===== config.mk =====
export PLATFORM = ihp-sg13g2
export DESIGN_NAME = mem_arbiter
export DESIGN_NICKNAME = d
export VERILOG_FILES = /design/src/rtl/mem_arb_pkg.sv /design/src/rtl/mem_arb_wdog.sv /design/src/rtl/mem_arbiter.sv
export SDC_FILE = /design/constraint.sdc
export NUM_CORES = 1
export LEC_CHECK = 0
export ABC_CLOCK_PERIOD_IN_PS = 1700
export BUFFER_PORTS_ARGS = -buffer_cell sg13g2_buf_4
export CELL_PAD_IN_SITES_DETAIL_PLACEMENT = 0
export CELL_PAD_IN_SITES_GLOBAL_PLACEMENT = 2
export CORE_ASPECT_RATIO = 0.8
export CORE_MARGIN = 24
export CORE_UTILIZATION = 30
export CTS_CLUSTER_DIAMETER = 40
export DETAILED_ROUTE_END_ITERATION = 10
export PLACE_DENSITY = 0.88
export SKIP_LAST_GASP = 1
export SLEW_MARGIN = 20
export SYNTH_ARGS = -nofsm -noshare
export SYNTH_HDL_FRONTEND = slang
export SYNTH_HIERARCHICAL = 1
export SYNTH_SLANG_ARGS = --single-unit
export TNS_END_PERCENT = 20

===== constraint.sdc =====
create_clock -name clk -period 1.7 [get_ports clk]
set_input_delay 0.085 -clock clk [delete_from_list [all_inputs] [get_ports clk]]
set_output_delay 0.085 -clock clk [all_outputs]
set_load 0.02 [all_outputs]

===== src/rtl/mem_arb_pkg.sv =====
`default_nettype none
// +----------------------------------------------------------------------+
// | mem_arb_pkg : shared types and default widths for mem_arbiter          |
// | Rev 1.0                                                                |
// +----------------------------------------------------------------------+
package mem_arb_pkg;

    typedef enum logic [1:0] {
        IDLE = 2'd0,
        BUSY = 2'd1,
        RESP = 2'd2
    } arb_state_t;

    typedef enum logic [1:0] {
        OWN_NONE = 2'd0,
        OWN_IF   = 2'd1,
        OWN_D    = 2'd2
    } arb_owner_t;

    localparam int c_data_w  = 32;
    localparam int c_addr_w  = 32;
    localparam int c_timeout = 16;

endpackage
`default_nettype wire


===== src/rtl/mem_arb_wdog.sv =====
`default_nettype none
// +----------------------------------------------------------------------+
// | mem_arb_wdog : saturating BUSY-cycle watchdog for mem_arbiter          |
// | Rev 1.0                                                                |
// +----------------------------------------------------------------------+
module mem_arb_wdog
    import mem_arb_pkg::*;
#(
    parameter int TIMEOUT = c_timeout
)
(
    input  logic clk,
    input  logic rst_n,
    input  logic i_clr,
    input  logic i_en,
    output logic o_expired
);

    localparam int              c_cw   = $clog2(TIMEOUT + 1);
    localparam logic [c_cw-1:0] c_max  = c_cw'(TIMEOUT);
    localparam logic [c_cw-1:0] c_last = c_cw'(TIMEOUT - 1);
    localparam logic [c_cw-1:0] c_one  = c_cw'(1);

    logic [c_cw-1:0] r_cnt;

    always_ff @(posedge clk or negedge rst_n) begin
        if (!rst_n) begin
            r_cnt <= '0;
        end else if (i_clr) begin
            r_cnt <= '0;
        end else if (i_en && (r_cnt != c_max)) begin
            r_cnt <= r_cnt + c_one;
        end
    end

    // Expiry is flagged in the cycle whose edge would bring the count to TIMEOUT
    assign o_expired = i_en && (r_cnt >= c_last);

endmodule
`default_nettype wire


===== src/rtl/mem_arbiter.sv =====
`default_nettype none
// +----------------------------------------------------------------------+
// | mem_arbiter : fetch/data arbiter onto one single-port memory           |
// | Optional: define MEM_ARB_RR_EN for round-robin on simultaneous reqs.   |
// | Rev 1.0                                                                |
// +----------------------------------------------------------------------+
module mem_arbiter
    import mem_arb_pkg::*;
#(
    parameter int N       = c_data_w,
    parameter int AW      = c_addr_w,
    parameter int TIMEOUT = c_timeout
)
(
    input  logic           clk,
    input  logic           rst_n,
    input  logic           if_req,
    input  logic [AW-1:0]  if_addr,
    output logic [N-1:0]   if_rdata,
    output logic           if_ack,
    input  logic           d_req,
    input  logic           d_we,
    input  logic [N/8-1:0] d_be,
    input  logic [AW-1:0]  d_addr,
    input  logic [N-1:0]   d_wdata,
    output logic [N-1:0]   d_rdata,
    output logic           d_ack,
    output logic           m_req,
    output logic           m_we,
    output logic [N/8-1:0] m_be,
    output logic [AW-1:0]  m_addr,
    output logic [N-1:0]   m_wdata,
    input  logic [N-1:0]   m_rdata,
    input  logic           m_ack,
    output logic           stall,
    output logic           err
);

    arb_state_t     r_state;
    arb_state_t     w_next_state;
    arb_owner_t     r_owner;
    arb_owner_t     w_pick;
    logic           w_done_ok;
    logic           w_done_to;
    logic           w_expired;
    logic           w_wdog_clr;
    logic           w_wdog_en;
    logic           r_m_we;
    logic [N/8-1:0] r_m_be;
    logic [AW-1:0]  r_m_addr;
    logic [N-1:0]   r_m_wdata;
    logic [N-1:0]   r_if_rdata;
    logic [N-1:0]   r_d_rdata;
    logic           r_err;

    assign w_wdog_clr = (r_state != BUSY);
    assign w_wdog_en  = (r_state == BUSY);

    mem_arb_wdog #(.TIMEOUT(TIMEOUT)) u_wdog (
        .clk       (clk),
        .rst_n     (rst_n),
        .i_clr     (w_wdog_clr),
        .i_en      (w_wdog_en),
        .o_expired (w_expired)
    );

`ifdef MEM_ARB_RR_EN
    arb_owner_t r_last_grant;

    // Contention goes to whichever requester was not served last
    always_comb begin
        w_pick = OWN_NONE;
        if (d_req && if_req) begin
            w_pick = (r_last_grant == OWN_D) ? OWN_IF : OWN_D;
        end else if (d_req) begin
            w_pick = OWN_D;
        end else if (if_req) begin
            w_pick = OWN_IF;
        end
    end

    always_ff @(posedge clk or negedge rst_n) begin
        if (!rst_n) begin
            r_last_grant <= OWN_IF;
        end else if ((r_state == IDLE) && (w_pick != OWN_NONE)) begin
            r_last_grant <= w_pick;
        end
    end
`else
    always_comb begin
        w_pick = OWN_NONE;
        if (d_req) begin
            w_pick = OWN_D;
        end else if (if_req) begin
            w_pick = OWN_IF;
        end
    end
`endif

    always_ff @(posedge clk or negedge rst_n) begin
        if (!rst_n) begin
            r_state <= IDLE;
        end else begin
            r_state <= w_next_state;
        end
    end

    // m_ack is tested before expiry so a late ack on the last cycle succeeds
    always_comb begin
        w_next_state = r_state;
        w_done_ok    = 1'b0;
        w_done_to    = 1'b0;
        case (r_state)
            IDLE: begin
                if (w_pick != OWN_NONE) begin
                    w_next_state = BUSY;
                end
            end
            BUSY: begin
                if (m_ack) begin
                    w_done_ok    = 1'b1;
                    w_next_state = RESP;
                end else if (w_expired) begin
                    w_done_to    = 1'b1;
                    w_next_state = RESP;
                end
            end
            RESP:    w_next_state = IDLE;
            default: w_next_state = IDLE;
        endcase
    end

    always_ff @(posedge clk or negedge rst_n) begin
        if (!rst_n) begin
            r_owner    <= OWN_NONE;
            r_m_we     <= 1'b0;
            r_m_be     <= '0;
            r_m_addr   <= '0;
            r_m_wdata  <= '0;
            r_if_rdata <= '0;
            r_d_rdata  <= '0;
            r_err      <= 1'b0;
        end else begin
            case (r_state)
                IDLE: begin
                    if (w_pick == OWN_D) begin
                        r_owner   <= OWN_D;
                        r_m_we    <= d_we;
                        r_m_be    <= d_be;
                        r_m_addr  <= d_addr;
                        r_m_wdata <= d_wdata;
                    end else if (w_pick == OWN_IF) begin
                        r_owner   <= OWN_IF;
                        r_m_we    <= 1'b0;
                        r_m_be    <= '1;
                        r_m_addr  <= if_addr;
                        r_m_wdata <= '0;
                    end
                end
                BUSY: begin
                    if (w_done_ok || w_done_to) begin
                        r_err <= w_done_to;
                        if (r_owner == OWN_IF) begin
                            r_if_rdata <= w_done_ok ? m_rdata : '0;
                        end
                        if (r_owner == OWN_D) begin
                            r_d_rdata <= (w_done_ok && !r_m_we) ? m_rdata : '0;
                        end
                    end
                end
                RESP: begin
                    r_err   <= 1'b0;
                    r_owner <= OWN_NONE;
                end
                default: ;
            endcase
        end
    end

    assign m_req    = (r_state == BUSY);
    assign m_we     = r_m_we;
    assign m_be     = r_m_be;
    assign m_addr   = r_m_addr;
    assign m_wdata  = r_m_wdata;
    assign if_rdata = r_if_rdata;
    assign d_rdata  = r_d_rdata;
    assign if_ack   = (r_state == RESP) && (r_owner == OWN_IF);
    assign d_ack    = (r_state == RESP) && (r_owner == OWN_D);
    assign err      = r_err;
    assign stall    = (if_req & ~if_ack) | (d_req & ~d_ack);

endmodule
`default_nettype wire

===== ihp-sg13g2_excerpts/config.mk =====
# Excerpt of ihp-sg13g2/config.mk
# A value set with ?= is a default, which the design's own settings replace.
export DONT_USE_CELLS += \
sg13g2_lgcp_1 \
sg13g2_sighold \
sg13g2_slgcp_1 \
sg13g2_dfrbp_2
export MIN_ROUTING_LAYER    ?= Metal2
export MAX_ROUTING_LAYER    ?= Metal5

===== ihp-sg13g2_excerpts/tech.lef =====
# Excerpt of ihp-sg13g2/lef/sg13g2_tech.lef
LAYER Metal1
  TYPE ROUTING ;
  DIRECTION HORIZONTAL ;
  PITCH 0.42 ;
  WIDTH 0.16 ;
END Metal1
LAYER Metal2
  TYPE ROUTING ;
  DIRECTION VERTICAL ;
  PITCH 0.48 ;
  WIDTH 0.20 ;
END Metal2
LAYER Metal3
  TYPE ROUTING ;
  DIRECTION HORIZONTAL ;
  PITCH 0.42 ;
  WIDTH 0.20 ;
END Metal3
LAYER Metal4
  TYPE ROUTING ;
  DIRECTION VERTICAL ;
  PITCH 0.48 ;
  WIDTH 0.20 ;
END Metal4
LAYER Metal5
  TYPE ROUTING ;
  DIRECTION HORIZONTAL ;
  PITCH 0.42 ;
  WIDTH 0.20 ;
END Metal5
# Excerpt of ihp-sg13g2/lef/sg13g2_stdcell.lef
SITE CoreSite
  CLASS CORE ;
  SIZE 0.48 BY 3.78 ;
END CoreSite

===== ihp-sg13g2_excerpts/setRC.tcl =====
# Excerpt of ihp-sg13g2/setRC.tcl
# kohm/um and pF/um, for estimates until the routed wires are extracted.
set_layer_rc -layer Metal2 -resistance 2.53519E-03 -capacitance 1.69121E-04
set_layer_rc -layer Metal3 -resistance 1.54329E-03 -capacitance 1.82832E-04
set_layer_rc -layer Metal4 -resistance 6.31424E-04 -capacitance 1.66454E-04
set_layer_rc -layer Metal5 -resistance 6.84051E-04 -capacitance 8.57431E-05
set_wire_rc -signal -resistance 2.07259E-03 -capacitance 1.73072E-04
set_wire_rc -clock -resistance 2.48603E-03 -capacitance 1.44812E-04

===== ihp-sg13g2_excerpts/cells.lib =====
/* Parts of the Liberty data used for synthesis and timing (excerpt, values as in the source). It
   holds, for a selection of cell families, the type with the most total area after synthesis (run
   1). It also covers part of the worst setup path after synthesis (run 1). Delay tables are given
   for some arcs of that path, cut to the rows and columns near its slews and loads. Further tables
   are examples, with their first few index points only. Everything else is left out. */
/* ihp-sg13g2/lib/sg13g2_stdcell_typ_1p20V_25C.lib */
library (sg13g2_stdcell_typ_1p20V_25C) {
  delay_model : table_lookup;
  capacitive_load_unit (1,pf);
  leakage_power_unit : "1pW";
  time_unit : "1ns";
  voltage_unit : "1V";
  nom_temperature : 25;
  nom_voltage : 1.2;
  operating_conditions (sg13g2_stdcell_typ_1p20V_25C) {
    process : 1;
    temperature : 25;
    voltage : 1.2;
  }
  power_lut_template (POWER_7x7ds1) {
    variable_1 : input_transition_time;
    variable_2 : total_output_net_capacitance;
  }
  lu_table_template (TIMING_DELAY_7x7ds1) {
    variable_1 : input_net_transition;
    variable_2 : total_output_net_capacitance;
  }
  power_lut_template (passive_POWER_7x1ds1) {
    variable_1 : input_transition_time;
  }
  cell (sg13g2_and2_1) {
    area : 9.072;
    pin (X) {
      direction : "output";
      function : "(A*B)";
      max_capacitance : 0.3;
      timing () {
        related_pin : "B";
        timing_sense : positive_unate;
        timing_type : combinational;
        cell_rise (TIMING_DELAY_7x7ds1) {
          index_1 ("0.0186, 0.0966");
          index_2 ("0.001, 0.0234");
          values ( \
            "0.0708644, 0.139707", \
            "0.101782, 0.171414" \
          );
        }
      }
    }
    pin (A) {
      direction : "input";
      capacitance : 0.00254256;
    }
    pin (B) {
      direction : "input";
      capacitance : 0.00253612;
    }
  }
  cell (sg13g2_buf_4) {
    area : 14.5152;
    pin (X) {
      direction : "output";
      function : "A";
      max_capacitance : 1.2;
      timing () {
        related_pin : "A";
        timing_sense : positive_unate;
        timing_type : combinational;
        cell_fall (TIMING_DELAY_7x7ds1) {
          index_1 ("0.0186, 0.0966");
          index_2 ("0.001, 0.0936");
          values ( \
            "0.0624446, 0.126646", \
            "0.0998451, 0.165055" \
          );
        }
      }
    }
    pin (A) {
      direction : "input";
      capacitance : 0.00370215;
    }
  }
  cell (sg13g2_dfrbpq_1) {
    area : 48.9888;
    cell_leakage_power : 510.516;
    pin (Q) {
      direction : "output";
      function : "IQ";
      max_capacitance : 0.3;
      timing () {
        related_pin : "CLK";
        timing_sense : non_unate;
        timing_type : rising_edge;
        cell_fall (TIMING_DELAY_7x7ds1) {
          index_1 ("0.0186, 0.0966, 0.174");
          index_2 ("0.001, 0.0234");
          values ( \
            "0.154285, 0.209118", \
            "0.191894, 0.246853", \
            "0.217177, 0.272107" \
          );
        }
      }
    }
    pin (CLK) {
      direction : "input";
      capacitance : 0.00276968;
      internal_power () {
        rise_power (passive_POWER_7x1ds1) {
          index_1 ("0.0186, 0.0966");
          values ( \
            "0.0110468, 0.0106605" \
          );
        }
      }
    }
    pin (D) {
      direction : "input";
      capacitance : 0.00141962;
    }
    pin (RESET_B) {
      direction : "input";
      capacitance : 0.00508666;
    }
    ff (IQ,IQN) {
      clear : "RESET_B'";
      clocked_on : "CLK";
      next_state : "D";
    }
  }
  cell (sg13g2_inv_1) {
    area : 5.4432;
    cell_leakage_power : 63.0032;
    pin (Y) {
      direction : "output";
      function : "!(A)";
      max_capacitance : 0.3;
      timing () {
        related_pin : "A";
        timing_sense : negative_unate;
        timing_type : combinational;
        cell_rise (TIMING_DELAY_7x7ds1) {
          index_1 ("0.0186, 0.0966, 0.174");
          index_2 ("0.001, 0.0234, 0.039, 0.0648");
          values ( \
            "0.0205647, 0.0848969, 0.128137, 0.199515", \
            "0.0398334, 0.127379, 0.172342, 0.243951", \
            "0.0494593, 0.16103, 0.211237, 0.285953" \
          );
        }
      }
    }
    pin (A) {
      direction : "input";
      capacitance : 0.00286745;
    }
  }
  cell (sg13g2_mux2_1) {
    area : 18.144;
    cell_leakage_power : 246.339;
    pin (X) {
      direction : "output";
      function : "(!S*A0)+(S*A1)";
      max_capacitance : 0.3;
      internal_power () {
        related_pin : "S";
        rise_power (POWER_7x7ds1) {
          index_1 ("0.0186, 0.0966");
          index_2 ("0.001, 0.0234, 0.039");
          values ( \
            "0.00907677, 0.00945737, 0.00948487", \
            "0.00898543, 0.00934673, 0.00940513" \
          );
        }
      }
    }
    pin (A0) {
      direction : "input";
      capacitance : 0.00278055;
    }
    pin (A1) {
      direction : "input";
      capacitance : 0.00288461;
    }
    pin (S) {
      direction : "input";
      capacitance : 0.00505031;
    }
  }
  cell (sg13g2_nand3_1) {
    area : 9.072;
    cell_leakage_power : 87.1848;
    pin (Y) {
      direction : "output";
      function : "!(A*B*C)";
      max_capacitance : 0.3;
    }
    pin (A) {
      direction : "input";
      capacitance : 0.00287977;
    }
    pin (B) {
      direction : "input";
      capacitance : 0.00300949;
    }
    pin (C) {
      direction : "input";
      capacitance : 0.00297917;
    }
  }
  cell (sg13g2_o21ai_1) {
    area : 9.072;
    cell_leakage_power : 126.64;
    pin (Y) {
      direction : "output";
      function : "!((A1+A2)*B1)";
      max_capacitance : 0.3;
    }
    pin (A1) {
      direction : "input";
      capacitance : 0.00337155;
    }
    pin (A2) {
      direction : "input";
      capacitance : 0.0033406;
    }
    pin (B1) {
      direction : "input";
      capacitance : 0.00320963;
    }
  }
}

* Yosys cells after proc, flatten, opt, wreduce, memory -nomap -nowiden *
Cells that the tools add are included.

storage, ports and cells
  logic and storage cells = 76
  bits of input ports = 138
  flip-flop bits (word level) = 143

cells by class
  equal/unequal tests = 12
  bitwise gates (word level) = 5
  add/subtract/negate cells = 1
  $lt $le $gt $ge = 1
  mux-type cells = 28
  reductions and logical operators = 19

operators by type and width
  cell                                                               count
  two-way mux 32 bit                                                 6
  two-way mux 2 bit                                                  6
  two-way mux 5 bit                                                  2
  nonzero test 2 bit                                                 5
  two-way mux 1 bit                                                  9
  two-way mux 4 bit                                                  2
  one-hot mux 2 bit (2 select lines)                                 2
  AND reduction 2 bit                                                4
  == test 2 x 1 -> 1 bit, second input constant                      3
  == test 2 bit, second input constant                               3
  != test 3 bit, second input constant                               2
  AND reduction 3 bit                                                2
  adder 5 x 1 -> 5 bit, second input constant                        1
  greater-or-equal comparator 5 x 4 -> 1 bit, second input constant  1
  logical AND 1 bit                                                  5
  != test 5 bit, second input constant                               1
  != test 2 bit, second input constant                               2
  AND 1 bit                                                          2
  zero test 2 bit                                                    1
  != test 2 x 1 -> 1 bit, second input constant                      1
  inverter 1 bit                                                     2
  one-hot mux 1 bit (2 select lines)                                 1
  zero test 1 bit                                                    1
  logical OR 1 bit                                                   1
  bitwise OR 1 bit                                                   1

* Logic depth before layout (Yosys ltp) *
Gate-level depths: netlist (run 1).

  word-level depth = 8
  gate-level depth with buffers = 11
  depth with buffers taken out = 8

* Hierarchy *
Netlist (run 1), hierarchy kept.

by module, submodules not included
  module        cells an instance  area each (um^2)  sequential area each (um^2)  times used
  mem_arbiter   546                11477.7           6760.5                       1
  mem_arb_wdog  25                 451.8             244.9                        1

* Least setup slack after synthesis (run 1) *
OpenSTA, ideal clock, no wires.

  path kind = flip-flop to flip-flop
  start = reg r_state[1]
  end = reg r_d_rdata[10], in the netlist d_rdata[10]
  required time = 1578 ps
  clock period less this slack = 1703 ps
  arrival = 1581 ps
  path slack = -3 ps
  cell stages (with the launch flop) = 12
  library setup time = 122 ps
  buffers on the path = 3
  cell sequence = dfrbpq_1 -> buf_16 -> nand2b_1 -> buf_4 -> inv_1 -> and4_1 -> and2_1 -> a21o_1 -> nor2_1 -> nor3_2 -> buf_8 -> mux2_1

on the way
  word-level cells in the longest chain between the ends = 7
  elaborated cells on any way between the ends = 10

ends and longest elaborated chain
  what                           line                source
  start, declared                mem_arbiter.sv:39   arb_state_t r_state;
  start signal, assigned         mem_arbiter.sv:104  r_state <= w_next_state;
  == test 2 x 1 -> 1 bit         --
  net m_req                      mem_arbiter.sv:28   output logic m_req,
  logical AND 1 bit              mem_arb_wdog.sv:37  assign o_expired = i_en && (r_cnt >= c_last);
  net w_expired                  mem_arbiter.sv:45   logic w_expired;
  two-way mux 1 bit              mem_arbiter.sv:123  end else if (w_expired) begin
  two-way mux 1 bit              mem_arbiter.sv:120  if (m_ack) begin
  two-way mux 1 bit              mem_arbiter.sv:113  case (r_state)
  logical OR 1 bit               mem_arbiter.sv:161  if (w_done_ok || w_done_to) begin
  AND reduction 3 bit (no line)  --
  end signal, assigned           mem_arbiter.sv:167  r_d_rdata <= (w_done_ok && !r_m_we) ? m_rdata : '0;
  end, declared                  mem_arbiter.sv:53   logic [N-1:0] r_d_rdata;

The timed path passes the listed nets, and every way through them passes these cells.
A chain may end at the register's enable or synchronous reset.

* Worst setup path after layout (run 1) *
  start = reg r_state[1]
  end = reg r_d_rdata[22], in the netlist d_rdata[22]

on the way
  word-level cells in the longest chain between the ends = 7
  elaborated cells on any way between the ends = 10

ends and longest elaborated chain
  what                           line                source
  == test 2 x 1 -> 1 bit         mem_arbiter.sv:57   assign w_wdog_en = (r_state == BUSY);
  logical AND 1 bit              mem_arb_wdog.sv:37
  net w_expired                  mem_arbiter.sv:45
  two-way mux 1 bit              mem_arbiter.sv:123
  two-way mux 1 bit              mem_arbiter.sv:120
  two-way mux 1 bit              mem_arbiter.sv:113
  logical OR 1 bit               mem_arbiter.sv:161
  AND reduction 3 bit (no line)  --

The timed path passes the listed nets, and every way through them passes these cells.

* The excerpt's cells in the synthesized netlist (run 1) *
cells by type
  library cell      count  area (um^2)
  dfrbpq_1          143    7005.4
  mux2_1            129    2340.6
  inv_1             76     413.7
  o21ai_1           38     344.7
  nand3_1           35     317.5
  buf_4             7      101.6
  and2_1            2      18.1
  other types (18)  141    1387.8
  total             571    11929.5

* Worst setup path after synthesis (run 1), arc by arc *
OpenSTA, ideal clock, no wires.

launch
  path kind = flip-flop to flip-flop
  launch clock arrival = 0.0000 ns

arc by arc
  library cell  arc     edge in and out  slew at the input (ns)  fanout  output load (pF)  arc delay (ns)
  dfrbpq_1      CLK->Q  rise->fall       0.0000                  1       0.0168            0.1839
  buf_16        A->X    fall->fall       0.0597                  8       0.0212            0.0863
  nand2b_1      A_N->Y  fall->fall       0.0214                  1       0.0036            0.0747
  buf_4         A->X    fall->fall       0.0364                  10      0.0355            0.0950
  inv_1         A->Y    fall->rise       0.0419                  8       0.0389            0.1410
  and4_1        D->X    rise->rise       0.1643                  2       0.0077            0.2108
  and2_1        B->X    rise->rise       0.0578                  2       0.0078            0.1074
  a21o_1        B1->X   rise->rise       0.0459                  2       0.0061            0.0799
  nor2_1        B->Y    rise->fall       0.0424                  4       0.0164            0.0693
  nor3_2        C->Y    fall->rise       0.0604                  5       0.0363            0.2211
  buf_8         A->X    rise->rise       0.2597                  10      0.0510            0.1589
  mux2_1        S->X    rise->fall       0.0483                  1       0.0014            0.1526

at the end point
  arrival = 1.5808 ns
  required time = 1.5779 ns
  path slack = -0.0028 ns

==> results.yml, run 1 <==
worst_setup_path:
  path_buf_inv: 3
  cp.arrival_ns: 1.82
  max_stage_delay_ns: 0.19
  worstSetupPathType: "reg -> reg"
  path_cells: "nand2b_1, inv_2, and4_1, and2_1, a21o_1, nor2_1, nor3_2, buf_2, buf_2, mux2_1"
  critical_path.max_fanout: 8
  worst_path_most_repeated_cell: "buf_2"
  crit_family: "simple AND/OR/NAND/NOR gates"
  critPathLaunchType: "flop"
  crit_path_end_kind: "flop"
  cp_data_required_time_ns: 1.95
  cpMaxStageDelayCell: "and4_1"
final_layout:
  drive_above_1_share_pct: 32.7
  multi_input_area_um2: 3980
  area_growth_pct: 60.5
  final_nets: 1173
  n_antenna_cell: 0
  seq_area_um2: 7010
  fillers: 2106
timing:
  tightest_slew_ns: 0.361
  hold_violations: 0
  fin_crit_ns: 1.56
  tns_ns: 0
  fin_worst_skew_ns: 0.0130
  whs_ns: 0.0162
  worst_slew_margin_rel_pct: 85.6
  drv_fanout: 1
  setup_viol: 0
  rsz0062_at_grt: "no"
  period_share_pct: 92.0
  max_freq_ghz: 0.639
  slew_viol_final: 0
clock_network:
  clock_path_buffers: 3
  clk_pin_slew_worst_paths_ns: 0.03
  root_buffer: "buf_8"
  cts_num_sinks: 143
  htree_levels: 5
  numCtsBuffers: 49
  insertion_delay_ns: 0.37
  cts_tree: "done"
  cts_setup_buffers: 0
  post_cts_resized: 0
yosys:
  syn_area_per_cell_um2: 20.9
  ys_ff_latch: 143
  syn_inst: 571
  yosys.cell_count.top_type: "dfrbpq_1"
  yosys.area.top_type: "dfrbpq_1"
  synthTopCellsByArea: "dfrbpq_1, mux2_1, inv_1"
  syn-cell-area_um2: 11900
  ys_seq_area_share_pct: 58.7
  synth_fp_nets: 709
  synth_ff_type: "dfrbpq_1"
  synth_common_cells: "dfrbpq_1, mux2_1, inv_1"
  netlist.area_leader.share_pct: 58.7
  synth_cell_types: 25
  yosys_warnings: 4
drt:
  avgViaCountPerCell: 5.19
  drtIter0Drc: 201
  ant_nets: 0
  first_pass_iters: 4
  avgRoutedWirePerCell_um: 32.2
  drc: 0
  vias: 5441
  drt_wl_total_um: 33700
grt:
  antenna_found_initial: 0
  grt_max_degree: 17
  grtUsageTotal_pct: 7.32
  grt_pass1_vias: 6396
  grt_pass1_wl_um: 49800
  grt_overflow: 0
outcome:
  violations: "max-fanout violations"
  status: "finished, violations left"
floorplan:
  start_util_pct: 30.8
  n_tap_cell: 0
  coreArea_um2: 38700
  num_io_pins: 276
  die_x_um: 271
  die_y_um: 226
  die-area_um2: 61300
  std_cell_rows: 46
placed_design:
  dp_hpwl_um: 26800
  gp_congestion: 0.608
  port_buffers: 275
worst_hold_path:
  hold_class: "in -> reg"
job:
  drv_cap: 0
power:
  p_total_mw: 15.7
  p_leak_nw: 1420
  peakVddDrop_mv: 16.6
  power.density_nw_per_um2: 820
==> per-stage QoR <==
stage,cell area (um^2),utilization [%],std cells,setup WS [ns]
finish,19100,49.4,1048,0.136
global route,19100,49.4,1048,0.0131
CTS,19100,49.4,1048,0.107
detailed placement,16100,41.7,897,0.0868
global placement,16100,41.7,897,0.139
floorplan,11900,-,571,0.0516
==> area by class of cell <==
cell class                      instances  share of cell area [%]
Sequential cell                       143                    36.6
Timing Repair Buffer                  453                    32.2
Clock inverter                         15                   0.427
Inverter                               76                    2.17
Multi-Input combinational cell        312                    20.8
Clock buffer                           49                    7.86
==> logic make-up after synthesis <==
logic type	Yosys count	synth area share (%)
buffers and inverters	116	7.92
AO/OA/AOI/OAI	49	3.88
multiplexers	129	19.6
XOR/XNOR	3	0.365
flip-flops	143	58.7
AND/OR/NAND/NOR	131	9.49
==> what timing repair did <==
action                                  4_1_cts  5_1_grt
endpoints found under the hold margin       110        0
hold buffers                                 87        0
endpoints found under the setup margin        0        4
==> path summary, 6_finish.rpt <==
path,from,endpoint,slack (ns),cells past startpoint
worst max-delay path,r_state[1],d_rdata[22],0.14,10
worst min-delay path,d_addr[4],m_addr[4],0.02,3
worst max register to register,r_state[1],d_rdata[22],0.14,10
worst min register to register,r_owner[0],r_owner[0],0.30,2
max in group asynchronous,rst_n,m_wdata[10],1.17,4
min in group asynchronous,rst_n,m_be[0],0.04,2
==> registers in the layout, indices dropped and copies added (netlist names) <==
signal / cells
m_addr: 32
m_be: 4
r_owner: 2
if_rdata: 32
d_rdata: 32
r_state: 2
m_we: 1
err: 1
u_wdog/r_cnt: 5
m_wdata: 32
==> power by group <==
group,switching [mW],total (mW),internal (mW)
Sequential,0.526,6.92,6.39
Combinational,2.27,4.73,2.46
Clock,1.23,4.04,2.81
Total,4.02,15.7,11.7
==> cell usage in the layout (no fill, tap or decap), drive strengths merged, types with 3 or more instances in the layout <==
cell         instances
nor2                42
o21ai               38
nor3                34
buf                415
dlygate4sd3         87
inv                 91
nand3               35
a21oi                3
dfrbpq             143
nand2b               8
nor2b                4
mux2               129
a22oi                6
==> layer usage <==
| metal | global-route usage (%) | wire length [um] | vias to the layer above |
|---|---|---|---|
| Metal4 | 0 | 20 | 0 |
| Metal2 | 14.9 | 15400 | 2460 |
| Metal5 | 0 | 0 | - |
| Metal3 | 14.4 | 18300 | 13 |
| Metal1 | - | - | 2968 |
==> worst register-to-register path: stages (launching register included) <==
cell,delay [ns]
dfrbpq_1,0.17
nand2b_1,0.10
inv_2,0.08
and4_1,0.19
and2_1,0.11
a21o_1,0.09
nor2_1,0.09
nor3_2,0.15
buf_2,0.14
buf_2,0.15
mux2_1,0.19
Power figures use the tool's default switching activity.
==> inputs of run 2 (changes only) <==
- SYNTH_HIERARCHICAL: 1 -> default
==> results.yml, run 2 <==
worst_hold_path:
  holdCritStartpoint: "m_ack"
  hold_class: "in -> reg"
  hold_depth: 3
  min_to: "r_state[1]"
worst_setup_path:
  path_buf_inv: 2
  critical_path.max_fanout: 8
  cp.arrival_ns: 1.36
  path_cells: "nand2b_1, buf_4, o21ai_1, o21ai_1, buf_4"
  crit_path_end_kind: "output port"
  rrSetupSlack_ns: 0.42
  crit_start: "r_owner[1]"
  r2r_end: "if_rdata[27]"
  cpMaxStageDelayCell: "nand2b_1"
  max_stage_delay_ns: 0.31
  timing.rr.start: "r_owner[0]"
  critPathLaunchType: "flop"
  cp_data_required_time_ns: 1.62
  rr_worst_depth: 4
  worstSetupPathType: "reg -> out"
  crit_family: "simple AND/OR/NAND/NOR gates"
drt:
  drc: 0
  avgViaCountPerCell: 5.73
  vias: 6922
  drt_wl_total_um: 38900
  first_pass_iters: 5
  avgRoutedWirePerCell_um: 32.2
  drtIter0Drc: 350
  ant_nets: 0
placed_design:
  port_buffers: 275
  place_inst: 1026
  dp_hpwl_um: 30900
  gp_congestion: 0.549
  placed_cell_area_um2: 16900
  dp_worst_setup_slack_ns: 0.441
grt:
  grt_max_degree: 17
  grt_pass1_vias: 7459
  grt_overflow: 0
  grt_pass1_wl_um: 56800
  grtUsageTotal_pct: 7.71
  antenna_found_initial: 0
yosys:
  yosys.cell_count.top_type: "nand3_1"
  yosys_warnings: 1
  syn_inst: 693
  yosys.area.top_type: "dfrbpq_1"
  ys_seq_area_share_pct: 54.2
  syn_area_per_cell_um2: 18.6
  netlist.area_leader.share_pct: 54.2
  syn-cell-area_um2: 12900
  synth_ff_type: "dfrbpq_1"
  ys_ff_latch: 143
  synth_cell_types: 27
  synth_common_cells: "nand3_1, dfrbpq_1, o21ai_1"
  synthTopCellsByArea: "dfrbpq_1, nand3_1, mux2_1"
  synth_fp_nets: 831
final_layout:
  seq_area_um2: 7010
  final_nets: 1332
  drive_above_1_share_pct: 28.0
  area_growth_pct: 58.0
  final_common_cell: "buf_4"
  multi_input_area_um2: 4710
  n_antenna_cell: 0
  instances_no_fill: 1207
  final_util_pct: 48.5
  final_cell_mix: "buf_4, nand3_1, dfrbpq_1"
  fillers: 2351
  final_area_um2: 20400
timing:
  setup_viol: 0
  fin_crit_ns: 1.44
  setup_ws_ns: 0.258
  worst_slew_margin_rel_pct: 82.5
  whs_ns: 0.0236
  tightest_slew_ns: 0.438
  slew_viol_final: 0
  fin_worst_skew_ns: 0.00628
  hold_violations: 0
  drv_fanout: 1
  tns_ns: 0
  max_freq_ghz: 0.694
  period_share_pct: 84.8
  rsz0062_at_grt: "no"
floorplan:
  start_util_pct: 30.7
  num_io_pins: 276
  die_x_um: 280
  die-area_um2: 65400
  n_tap_cell: 0
  std_cell_rows: 48
  coreArea_um2: 42100
  die_y_um: 234
power:
  peakVddDrop_mv: 14.8
  p_total_mw: 16.3
  p_leak_nw: 1550
  power.density_nw_per_um2: 800
clock_network:
  clk_pin_slew_worst_paths_ns: 0.03
  cts_num_sinks: 143
  clock_path_buffers: 3
  htree_levels: 5
  cts_setup_buffers: 0
  hold_buffers: 107
  root_buffer: "buf_8"
  post_cts_resized: 0
  cts_tree: "done"
  numCtsBuffers: 49
  insertion_delay_ns: 0.37
job:
  drv_cap: 0
outcome:
  violations: "max-fanout violations"
  status: "finished, violations left"
## run 2: changes by cell type after synthesis, moves of 8 or more
cell,delta
inv_1,-38
buf_1,+8
nor2_1,-34
buf_2,+22
o21ai_1,+62
nor3_1,-30
nand4_1,+65
nand3_1,+129
mux2_1,-61
## run 2: cell type report
cell class | count | area share [%]
clock inverter | 15 | 0.400
timing repair buffer | 525 | 33.8
sequential | 143 | 34.3
clock buffer | 49 | 7.37
multi-input combinational | 436 | 23.1
inverter | 39 | 1.07
## run 2: power by group
part | switching (mW) | total (mW) | internal (mW)
Combinational | 2.84 | 5.41 | 2.57
Sequential | 0.633 | 6.88 | 6.25
Clock | 1.24 | 4.05 | 2.81
## run 2: worst max path at each step
stage / slack (ns) / depth (start not counted) / to
finish: 0.26 / 5 / stall
global route: 0.16 / 5 / stall
CTS: 0.22 / 5 / stall
detailed placement: 0.44 / 5 / m_wdata[30]
global placement: 0.48 / 4 / if_rdata[2]
floorplan: 0.74 / 7 / m_addr[0]
## run 2: cell families after synthesis
| kind of cell | Yosys count | synth area share, % |
|---|---|---|
| AND/OR/NAND/NOR | 259 | 19.1 |
| multiplexers | 68 | 9.55 |
| flip-flops | 143 | 54.2 |
| XOR/XNOR | 4 | 0.449 |
| AO/OA/AOI/OAI | 105 | 7.43 |
| buffers and inverters | 114 | 9.28 |
## run 2: tightest hold or removal path, stage by stage
cell	delay [ns]
buf_4	0.08
nor2_2	0.08
a21oi_1	0.08
## run 2: per-layer routing
metal	global-route usage, %	part of all wire (%)	up-vias	routed length, um
Metal1	-	-	3636	-
Metal2	19.4	55	3203	21500
Metal3	12.2	43	83	16800
Metal4	0.0196	1.5	0	582
Metal5	0	0	-	0
